$ cat src/rtl/spi_flash_cmd_engine_pkg.sv
// Shared definitions for the SPI flash command engine: FSM encodings,
// flash opcodes and the WBUF geometry.
package spi_flash_pkg;

  typedef logic [31:0] word_t;

  localparam int WBUF_DEPTH = 128;
  localparam int WBUF_AW    = 7;
  localparam int NBITS_W    = 12;

  localparam logic [2:0] ST_IDLE     = 3'd0;
  localparam logic [2:0] ST_WR_SHIFT = 3'd1;
  localparam logic [2:0] ST_WR_END   = 3'd2;
  localparam logic [2:0] ST_RD_CMD   = 3'd3;
  localparam logic [2:0] ST_RD_DATA  = 3'd4;
  localparam logic [2:0] ST_RD_END   = 3'd5;

  localparam logic [7:0] OP_WRITE_ENABLE   = 8'h06;
  localparam logic [7:0] OP_WRITE_EXT_ADDR = 8'hC5;
  localparam logic [7:0] OP_READ           = 8'h03;

endpackage

$ cat src/rtl/spi_flash_cmd_engine_if.sv
// Sequencer-side handshake, WBUF write port and SPI pins of the engine.
interface spi_flash_cmd_engine_if;
  import spi_flash_pkg::*;

  logic                          store_flash_command;
  logic [WBUF_AW-1:0]            wbuf_address;
  word_t                         flash_command;
  logic [NBITS_W-1:0]            flash_wr_nBits;
  logic                          send_write_command;
  logic                          read_bitstream;
  logic                          spi_miso;
  logic                          end_write_command;
  logic                          end_bitstream;
  logic                          bitstream;
  logic                          spi_cs_n;
  logic                          spi_mosi;
  logic                          spi_sck_en;

  modport master (
    output store_flash_command, wbuf_address, flash_command, flash_wr_nBits,
    output send_write_command, read_bitstream, spi_miso,
    input  end_write_command, end_bitstream, bitstream,
    input  spi_cs_n, spi_mosi, spi_sck_en
  );

  modport slave (
    input  store_flash_command, wbuf_address, flash_command, flash_wr_nBits,
    input  send_write_command, read_bitstream, spi_miso,
    output end_write_command, end_bitstream, bitstream,
    output spi_cs_n, spi_mosi, spi_sck_en
  );

endinterface

$ cat src/rtl/spi_flash_cmd_engine_wbuf_ram.sv
// 128x32 command buffer: one write port, one registered read port.
// A same-cycle write to the address being read is forwarded so a word
// stored just before a request is what gets shifted out.
module wbuf_ram
  import spi_flash_pkg::*;
(
  input  logic               i_clk,
  input  logic               i_we,
  input  logic [WBUF_AW-1:0] i_waddr,
  input  word_t              i_wdata,
  input  logic [WBUF_AW-1:0] i_raddr,
  output word_t              o_rdata
);

  word_t r_mem [0:WBUF_DEPTH-1];
  word_t r_rdata;

  // Memory write and registered read with write-first forwarding
  always_ff @(posedge i_clk) begin
    if (i_we) r_mem[i_waddr] <= i_wdata;
    if (i_we && (i_waddr == i_raddr)) r_rdata <= i_wdata;
    else                              r_rdata <= r_mem[i_raddr];
  end

  assign o_rdata = r_rdata;

endmodule

$ cat src/rtl/spi_flash_cmd_engine.sv
// SPI master that serialises WBUF commands onto the configuration flash and
// streams the bitstream back one bit per clock. All pin outputs are
// registered and reflect the state held during the preceding cycle.
module spi_flash_cmd_engine #(
  parameter logic [31:0] RD_NBITS = 32'd17_536_096
) (
  input logic             clk,
  input logic             reset_n,
  spi_flash_cmd_engine_if.slave bus
);
  import spi_flash_pkg::*;

  logic [2:0]         r_state;
  logic [NBITS_W-1:0] r_bitidx;
  logic [NBITS_W-1:0] r_nbits;
  logic [31:0]        r_rdcnt;
  word_t              r_shreg;
  logic               r_mosi;
  logic               r_cs_n;
  logic               r_sck_en;
  logic               r_end_wr;
  logic               r_end_rd;
  logic               r_bitstream;

  logic               w_we;
  logic [WBUF_AW-1:0] w_raddr;
  word_t              w_rdata;
  logic               w_shifting;
  logic               w_boundary;
  logic               w_bit;

  assign w_we       = bus.store_flash_command && (r_state == ST_IDLE);
  assign w_shifting = (r_state == ST_WR_SHIFT) || (r_state == ST_RD_CMD);
  assign w_boundary = (r_bitidx[4:0] == 5'd0);
  // While shifting, the RAM already fetches the following word so it is
  // ready on the cycle the bit index crosses into it. Idle holds word 0.
  assign w_raddr    = w_shifting ? (r_bitidx[11:5] + 7'd1) : 7'd0;
  assign w_bit      = w_boundary ? w_rdata[31] : r_shreg[31];

  wbuf_ram u_wbuf (
    .i_clk   (clk),
    .i_we    (w_we),
    .i_waddr (bus.wbuf_address),
    .i_wdata (bus.flash_command),
    .i_raddr (w_raddr),
    .o_rdata (w_rdata)
  );

  // FSM, counters and registered pin/handshake outputs
  always_ff @(posedge clk) begin
    if (!reset_n) begin
      r_state     <= ST_IDLE;
      r_bitidx    <= '0;
      r_rdcnt     <= '0;
      r_mosi      <= 1'b0;
      r_cs_n      <= 1'b1;
      r_sck_en    <= 1'b0;
      r_end_wr    <= 1'b0;
      r_end_rd    <= 1'b0;
      r_bitstream <= 1'b0;
    end else begin
      r_bitstream <= bus.spi_miso;
      r_mosi      <= 1'b0;
      r_cs_n      <= 1'b1;
      r_sck_en    <= 1'b0;
      r_end_wr    <= 1'b0;
      r_end_rd    <= 1'b0;
      case (r_state)
        ST_IDLE: begin
          r_bitidx <= '0;
          if (bus.send_write_command)  r_state <= ST_WR_SHIFT;
          else if (bus.read_bitstream) r_state <= ST_RD_CMD;
        end
        ST_WR_SHIFT, ST_RD_CMD: begin
          r_mosi   <= w_bit;
          r_cs_n   <= 1'b0;
          r_sck_en <= 1'b1;
          r_bitidx <= r_bitidx + 12'd1;
          if (r_bitidx == r_nbits) begin
            r_rdcnt <= '0;
            r_state <= (r_state == ST_WR_SHIFT) ? ST_WR_END : ST_RD_DATA;
          end
        end
        ST_WR_END: begin
          r_end_wr <= 1'b1;
          if (!bus.send_write_command) r_state <= ST_IDLE;
        end
        ST_RD_DATA: begin
          r_cs_n   <= 1'b0;
          r_sck_en <= 1'b1;
          r_rdcnt  <= r_rdcnt + 32'd1;
          if (r_rdcnt == (RD_NBITS - 32'd1)) r_state <= ST_RD_END;
        end
        ST_RD_END: begin
          r_end_rd <= 1'b1;
          if (!bus.read_bitstream) r_state <= ST_IDLE;
        end
        default: r_state <= ST_IDLE;
      endcase
    end
  end

  // Shift data path: bit count latched while idle, word shifted MSB-first
  always_ff @(posedge clk) begin
    if (r_state == ST_IDLE)
      r_nbits <= bus.send_write_command ? bus.flash_wr_nBits : 12'd31;
    if (w_shifting)
      r_shreg <= w_boundary ? {w_rdata[30:0], 1'b0} : {r_shreg[30:0], 1'b0};
  end

  assign bus.spi_mosi          = r_mosi;
  assign bus.spi_cs_n          = r_cs_n;
  assign bus.spi_sck_en        = r_sck_en;
  assign bus.end_write_command = r_end_wr;
  assign bus.end_bitstream     = r_end_rd;
  assign bus.bitstream         = r_bitstream;

endmodule
$ cat src/flat_wrapper.sv
// flat-port wrapper written by rule: the top's interface ports become plain ports
module spi_flash_cmd_engine_flat import spi_flash_pkg::*;
#(
  parameter logic [31:0] RD_NBITS = 32'd17_536_096
)
  (clk, reset_n, bus_store_flash_command, bus_wbuf_address, bus_flash_command, bus_flash_wr_nBits, bus_send_write_command, bus_read_bitstream, bus_spi_miso, bus_end_write_command, bus_end_bitstream, bus_bitstream, bus_spi_cs_n, bus_spi_mosi, bus_spi_sck_en);
  spi_flash_cmd_engine_if bus_i ();
  input logic clk;
  input logic reset_n;
  input wire logic [$bits(bus_i.store_flash_command)-1:0] bus_store_flash_command;
  input wire logic [$bits(bus_i.wbuf_address)-1:0] bus_wbuf_address;
  input wire logic [$bits(bus_i.flash_command)-1:0] bus_flash_command;
  input wire logic [$bits(bus_i.flash_wr_nBits)-1:0] bus_flash_wr_nBits;
  input wire logic [$bits(bus_i.send_write_command)-1:0] bus_send_write_command;
  input wire logic [$bits(bus_i.read_bitstream)-1:0] bus_read_bitstream;
  input wire logic [$bits(bus_i.spi_miso)-1:0] bus_spi_miso;
  output wire logic [$bits(bus_i.end_write_command)-1:0] bus_end_write_command;
  output wire logic [$bits(bus_i.end_bitstream)-1:0] bus_end_bitstream;
  output wire logic [$bits(bus_i.bitstream)-1:0] bus_bitstream;
  output wire logic [$bits(bus_i.spi_cs_n)-1:0] bus_spi_cs_n;
  output wire logic [$bits(bus_i.spi_mosi)-1:0] bus_spi_mosi;
  output wire logic [$bits(bus_i.spi_sck_en)-1:0] bus_spi_sck_en;
  assign bus_i.store_flash_command = bus_store_flash_command;
  assign bus_i.wbuf_address = bus_wbuf_address;
  assign bus_i.flash_command = bus_flash_command;
  assign bus_i.flash_wr_nBits = bus_flash_wr_nBits;
  assign bus_i.send_write_command = bus_send_write_command;
  assign bus_i.read_bitstream = bus_read_bitstream;
  assign bus_i.spi_miso = bus_spi_miso;
  assign bus_end_write_command = bus_i.end_write_command;
  assign bus_end_bitstream = bus_i.end_bitstream;
  assign bus_bitstream = bus_i.bitstream;
  assign bus_spi_cs_n = bus_i.spi_cs_n;
  assign bus_spi_mosi = bus_i.spi_mosi;
  assign bus_spi_sck_en = bus_i.spi_sck_en;
  spi_flash_cmd_engine #(.RD_NBITS(RD_NBITS)) u_core (.clk(clk), .reset_n(reset_n), .bus(bus_i));
endmodule
$ cat config.mk
export PLATFORM = asap7
export DESIGN_NAME = spi_flash_cmd_engine_flat
export DESIGN_NICKNAME = d
export VERILOG_FILES = /design/src/rtl/spi_flash_cmd_engine_pkg.sv /design/src/rtl/spi_flash_cmd_engine_if.sv /design/src/rtl/spi_flash_cmd_engine_wbuf_ram.sv /design/src/rtl/spi_flash_cmd_engine.sv /design/src/flat_wrapper.sv
export SDC_FILE = /design/constraint.sdc
export NUM_CORES = 2
export LEC_CHECK = 0
export BUFFER_PORTS_ARGS = -buffer_cell BUFx2_ASAP7_75t_R
export CAP_MARGIN = 30
export CELL_PAD_IN_SITES_DETAIL_PLACEMENT = 1
export CELL_PAD_IN_SITES_GLOBAL_PLACEMENT = 1
export CORE_ASPECT_RATIO = 1.25
export CORE_MARGIN = 1.2
export CORE_UTILIZATION = 46
export CORNER = TC
export DETAILED_ROUTE_END_ITERATION = 6
export PLACE_DENSITY_LB_ADDON = 0.1
export SYNTH_ARGS = -nofsm -noshare
export SYNTH_HDL_FRONTEND = slang
export SYNTH_SLANG_ARGS = --single-unit
export TNS_END_PERCENT = 1
$ cat constraint.sdc
# times in ps, capacitances in fF
create_clock -name clk -period 360 [get_ports clk]
set_input_delay 36 -clock clk [delete_from_list [all_inputs] [get_ports clk]]
set_output_delay 36 -clock clk [all_outputs]
set_load 5 [all_outputs]
Yosys cells after proc, flatten, opt, wreduce, memory -nomap -nowiden
Memory sizes are Yosys's and may differ from the RTL's. A register that Yosys moved wholly into a read port is not among the register bits.
Index checks and enable logic that the tools add are counted.

operators by class
  equality and inequality tests = 12
  $add $sub $neg = 3
  reductions and logical operators = 11
  muxes and demuxes = 20

operator list
  kind                   count
  $mux 32                2
  $pmux 32 s2            1
  $add 32x1->32 const B  1
  $eq 32x25->1 const B   1
  $pmux 12 s2            1
  $mux 3                 7
  $pmux 3 s5             1
  $add 12x1->12 const B  1
  $eq 12x12->1           1
  $add 7x1->7 const B    1
  $mux 1                 7
  $mux 7                 1
  $eq 3x2->1 const B     2
  $eq 3x3->1 const B     2
  $logic_not 5->1        1
  $reduce_and 5->1       1
  $ne 2x1->1 const B     2
  $ne 2x2->1 const B     2
  $reduce_and 2->1       2
  $reduce_bool 2->1      2
  $eq 3x1->1 const B     1
  $logic_not 3->1        1
  $ne 3x3->1 const B     1
  $reduce_or 3->1        1
  other kinds (3)        3

word-level totals
  logic and storage cells = 58
  output and inout port bits = 6
  input port bits = 57
  RAM bits = 4096
  register bits after elaboration = 97
  memories kept = 1

memories
  name                 words  width  rd ports  clocked after Yosys merged registers in  wr ports  line                                 RTL
  u_core.u_wbuf.r_mem  128    32     1         1                                        1         spi_flash_cmd_engine_wbuf_ram.sv:15  word_t r_mem [0:WBUF_DEPTH-1];

Longest topological paths before layout
  word-level depth = 4
  mapped depth = 13
  gate-level depth less buffers = 8

Cells and area by module
Synthesis repeated with hierarchy kept, for this count alone.

second synthesis, totals
  cells, all modules = 22028
  area, all modules = 2799.433 um2

modules (own cells, without submodules)
  module                times used  sequential area each (um2)  cells an instance  area an instance (um2)
  wbuf_ram              1           1196.435                    21467              2727.495
  spi_flash_cmd_engine  1           27.994                      561                71.938

Least setup slack after synthesis
OpenSTA, ideal clock, no wires.

  kind = flip-flop to flip-flop
  from = register u_core.r_bitidx[0]
  to = register u_core.r_rdcnt[26]
  stages on the path, launching flop included = 11
  library setup time = 14.9 ps
  arrival time = 394.1 ps
  path buffers = 2
  clock period less this slack = 409.0 ps
  slack = -49.0 ps
  cell sequence = DFFHQNx1 BUFx6f XOR2x2 OR4x1 OR4x1 AO211x2 OR5x1 BUFx3 OR3x1 XOR2x2 AND2x4

between the ends
  word-level cells in the longest chain between the ends = 3

RTL lines
  what                        line                        RTL
  from (decl)                 spi_flash_cmd_engine.sv:14  logic [NBITS_W-1:0] r_bitidx;
  from (signal assigned)      spi_flash_cmd_engine.sv:78  r_bitidx <= r_bitidx + 12'd1;
  $eq 12x12->1                spi_flash_cmd_engine.sv:79  if (r_bitidx == r_nbits) begin
  $ne 2x1->1 (no line)        n/a
  $reduce_and 2->1 (no line)  n/a
  to (signal assigned)        spi_flash_cmd_engine.sv:91  r_rdcnt <= r_rdcnt + 32'd1;
  to (decl)                   spi_flash_cmd_engine.sv:16  logic [31:0] r_rdcnt;

No other way between the ends.
A chain may end at the register's enable or synchronous reset.

==> impl_summary.log <==
INFO  metric drtAntennaViolNets = 0
INFO  metric ys_types = 41
INFO  metric pwr-share-seq = 0.422
INFO  metric dieArea = 0.00643 mm²
INFO  metric dp.final_hpwl = 62400 µm
INFO  metric fin_worst_skew = between 15 and 20 ps
INFO  metric maxCapViolCount = 0
INFO  metric m4_wirelength = 9350 µm
INFO  metric syn-instance-count = ~22k
INFO  metric maximum_number_of_pins_on_one_net_before_global_route_repair = 51
INFO  metric power = 49.9 mW
INFO  metric grt_util_m4 = 0.0393
INFO  metric combinational_family_with_the_most_area_after_synthesis = compound AO/OA/AOI/OAI gates
INFO  metric timing_max_transition_violations_final = 0
INFO  metric max_fclk = roughly 2 GHz
INFO  metric timing.critical_path.arrival = 627 ps
INFO  metric run_status = finished, violations left
INFO  metric powerDensity = ~16000 mW/mm²
INFO  metric rsz0062_at_grt = true
INFO  metric clock_sinks = roughly 4.2k
INFO  metric hold_ws = around 29 ps
INFO  metric num_vias = 204k
INFO  metric tritoncts = built
INFO  metric wirelength_m2 = 33200 µm
INFO  metric synthesis.nets = ~22k
INFO  metric clock_power_share = 0.254
INFO  metric setup-violations-final = approximately 3k
INFO  metric leakage = ~3200 nW
INFO  metric final_common_cell = AO21x1_ASAP7_75t_R
INFO  metric async_set_or_reset_register_ratio_after_synthesis = 0
INFO  metric timing.hold.worst.class = in -> reg
INFO  metric power.combinational.fraction = 0.324
INFO  metric arithmetic_cell_share_of_the_synthesized_area_counting_full_adders_half_adders_and_majority_gates = 0
INFO  metric violations = negative setup slack
INFO  metric clock_tree_root_buffer_cell = BUFx24_ASAP7_75t_R
INFO  metric route.detailed.drc = 0
INFO  metric num-nets-final = around 22k
INFO  metric post_synth_xor_area_fraction = 0.00185
INFO  metric chipWidth = between 70 and 80 µm
INFO  metric most_common_cell_type_on_the_critical_path = BUFx12f_ASAP7_75t_R
INFO  metric flip_flop_cell_with_the_highest_count_after_synthesis = DFFHQNx1_ASAP7_75t_R
INFO  metric drt_pass1_iterations = 7
INFO  metric first_global_vias = ~180k
INFO  metric data_required_time_of_the_worst_path = approximately 500 ps
INFO  metric syn_area = 0.00278 mm²
INFO  metric max-slew-margin-rel = 0.267
INFO  metric final_critical_path_setup_slack = -132 ps
INFO  metric share_of_the_yosys_chip_area_belonging_to_registers = 0.440
INFO  metric global_route_wire_length_before_repair = between 100000 and 150000 µm
INFO  metric vias_per_cell = slightly below 9
INFO  metric deepest_level_of_the_cts_h_tree = 4
INFO  metric fp-row-count = approximately 320
INFO  metric cp_slowest_cell = DFFHQNx3_ASAP7_75t_R
INFO  metric area_growth = 10.7%
INFO  metric synth.yosys.warnings = 1
INFO  metric cts_inserted_buffers = 223
INFO  metric detail_route.iter0.violations = approximately 4.8k
INFO  metric drive_gt1_frac = 0.260
INFO  metric io_buffer_count = 62
INFO  metric cp_delay_by_family_top = compound AO/OA/AOI/OAI gates
INFO  metric grt.m2_usage = 0.364
INFO  metric mostFrequentLayoutCells = AO21x1_ASAP7_75t_R, DFFHQNx1_ASAP7_75t_R, NOR2x1_ASAP7_75t_R
INFO  metric top_level_ports = 63
INFO  metric period_share = 1.37
INFO  metric avgSynthCellArea = between 0.1 and 0.15 µm²
INFO  metric grt_max_usage_layer = M2
INFO  metric switching_share = 0.294
INFO  metric clock_path_buffers = 4
INFO  metric route.detailed.wl_per_inst = ~4 µm
INFO  metric layout_min_cycle_time = ~490 ps
INFO  metric place_congestion = ~0.63
INFO  metric initial_utilization = 0.462
INFO  metric core_area = around 0.0060 mm²
INFO  metric compound_gate_portion_of_the_synthesized_area = 0.265
INFO  metric finalCoreUtilization = 0.511
INFO  metric number_of_flip_flops_and_latches_in_the_synthesized_netlist = around 4.2k
INFO  metric path_cells = BUFx12f > BUFx6f > BUFx12f > BUFx12f > BUFx3 > OA211x2 > OA33x2 > AND2x2 > AO32x2 > AND3x2 > AO221x1 > OA21x2
INFO  metric yosys.area_share.simple = 0.221
INFO  metric worstPathMaxFanout = 8
INFO  metric overflow = 0
INFO  metric worst_setup_path_end_kind = register
INFO  metric critical_path_class = reg -> reg
INFO  metric p_sw = about 15 mW
INFO  metric worst_slew_pin_slew = 234 ps
INFO  metric critical_path.startpoint_type = register
INFO  metric wl_m3 = ~46000 µm
INFO  metric routed_wirelength = 91100 µm
INFO  metric power_report.internal_total = roughly 35 mW
INFO  metric clk_slew_on_worst_s_h_paths = roughly 23 ps
INFO  metric worst_skew_pair_latency = between 150 and 200 ps
INFO  metric gr-usage-m3 = 0.351
INFO  metric antenna_diode_count = 0
INFO  metric final_hold_viols = 0
INFO  metric vdd_ir_drop_max = between 8 and 9 mV
INFO  metric worst_path_largest_cell_delay = 83 ps
INFO  metric die_h = 89.3 µm
INFO  metric grt_use_total = 0.162
INFO  metric cp_bufs_invs = 5
-- synthesized netlist by cell type (24+ instances only) --
cell | count | share of area
OR3x1_ASAP7_75t_R | 114 | 0.0036
OR4x1_ASAP7_75t_R | 177 | 0.0065
AND2x2_ASAP7_75t_R | 627 | 0.020
AOI21x1_ASAP7_75t_R | 28 | 0.0012
BUFx2_ASAP7_75t_R | 2175 | 0.057
NOR2x1_ASAP7_75t_R | 4142 | 0.13
NAND2x1_ASAP7_75t_R | 1144 | 0.036
OA21x2_ASAP7_75t_R | 82 | 0.0030
XOR2x2_ASAP7_75t_R | 24 | 0.0014
AO33x2_ASAP7_75t_R | 85 | 0.0045
AO221x1_ASAP7_75t_R | 78 | 0.0041
OAI22x1_ASAP7_75t_R | 39 | 0.0020
AO32x1_ASAP7_75t_R | 43 | 0.0018
AND3x1_ASAP7_75t_R | 169 | 0.0053
DFFHQNx1_ASAP7_75t_R | 4199 | 0.44
AO21x1_ASAP7_75t_R | 4847 | 0.15
INVx1_ASAP7_75t_R | 843 | 0.013
OA221x2_ASAP7_75t_R | 26 | 0.0022
AOI211x1_ASAP7_75t_R | 361 | 0.023
OR2x2_ASAP7_75t_R | 586 | 0.018
OA211x2_ASAP7_75t_R | 1196 | 0.050
OAI21x1_ASAP7_75t_R | 289 | 0.012
OA33x2_ASAP7_75t_R | 130 | 0.0068
-- power by group through the flow --
stage	clock network, mW	registers (mW)	logic (mW)
finish	12.7	21.1	16.1
global route	13.1	21.2	16.7
CTS	12.7	21.1	15.7
detailed placement	0	21.5	15.2
global placement	0	21.5	15.1
floorplan	0	21.3	12.4
-- cell type report --
| cell class | instances | area, µm² |
|---|---|---|
| inverter | 846 | 37.7 |
| tap | 965 | 28.1 |
| clock buffer | 368 | 122 |
| timing repair buffer | 2500 | 299 |
| multi-input combinational | 14274 | 1360 |
| sequential | 4199 | 1220 |
| fill | 38300 | 2940 |
| clock inverter | 39 | 5.66 |
-- kinds of logic (layout without fill, tap and decap cells) --
family / after synthesis / count (layout)
AOI/OAI and AO/OA: 7244 / 7244
and+or+nand+nor: 6998 / 6998
DFF: 4199 / 4199
buffers and inverters: 3047 / 3753
xor gates and xnor gates: 32 / 32
-- registers in the layout, indices dropped and copies added (netlist names), named ones only --
signal and cells:
u_core.bus.bitstream 1, u_core.bus.end_bitstream 1, u_core.bus.end_write_command 1, u_core.bus.spi_cs_n 1, u_core.bus.spi_mosi 1, u_core.bus.spi_sck_en 1
u_core.r_bitidx 12, u_core.r_nbits 12, u_core.r_rdcnt 32, u_core.r_shreg 31, u_core.r_state 3, u_core.u_wbuf.r_mem 4096
-- worst paths after layout --
check	startpoint	end	slack, ps	cells after the start
worst max-delay path	register	u_core.r_shreg[15]	-132	12
worst min-delay path	bus_flash_command[4]	u_core.u_wbuf.r_mem[12][4]	29	6
worst max register to register	register	u_core.r_shreg[15]	-132	12
worst min register to register	u_core.r_shreg[10]	u_core.r_shreg[10]	54	1
-- metrics by stage --
stage | TNS (ps) | cell area (µm²) | setup WS, ps | instances
final | -34910 | 3080 | -132 | 23191
after global routing | -53724 | 3080 | -131 | 23191
after CTS | -20541 | 3060 | -120 | 23080
after detailed placement | -10364 | 2890 | -149 | 22338
after global placement | -9592 | 2890 | -150 | 22338
after floorplan | -1327 | 2780 | -40.4 | 21520
-- worst register-to-register path, stage by stage, from the launching register on --
cell                  delay [ps]
DFFHQNx3_ASAP7_75t_R          83
BUFx12f_ASAP7_75t_R           31
BUFx6f_ASAP7_75t_R            22
BUFx12f_ASAP7_75t_R           18
BUFx12f_ASAP7_75t_R           52
BUFx3_ASAP7_75t_R             24
OA211x2_ASAP7_75t_R           38
OA33x2_ASAP7_75t_R            43
AND2x2_ASAP7_75t_R            23
AO32x2_ASAP7_75t_R            46
AND3x2_ASAP7_75t_R            37
AO221x1_ASAP7_75t_R           36
OA21x2_ASAP7_75t_R            24
-- metal layers --
metal  vias to the layer above  part of all wire
M2                      119037              0.36
M1                       73326                 -
M5                          16             0.026
M3                       10807              0.51
M7                           -           0.00024
M4                         897              0.10
M6                          10           0.00035
-- repair_timing --
item,CTS,global route
hold endpoints to repair,3953,0
setup endpoints to repair,2398,3817
setup buffers,38,86
hold buffers,292,0
pin swaps,38,125
gates cloned,5,29
Note: power is estimated with default switching activity, not from simulation.
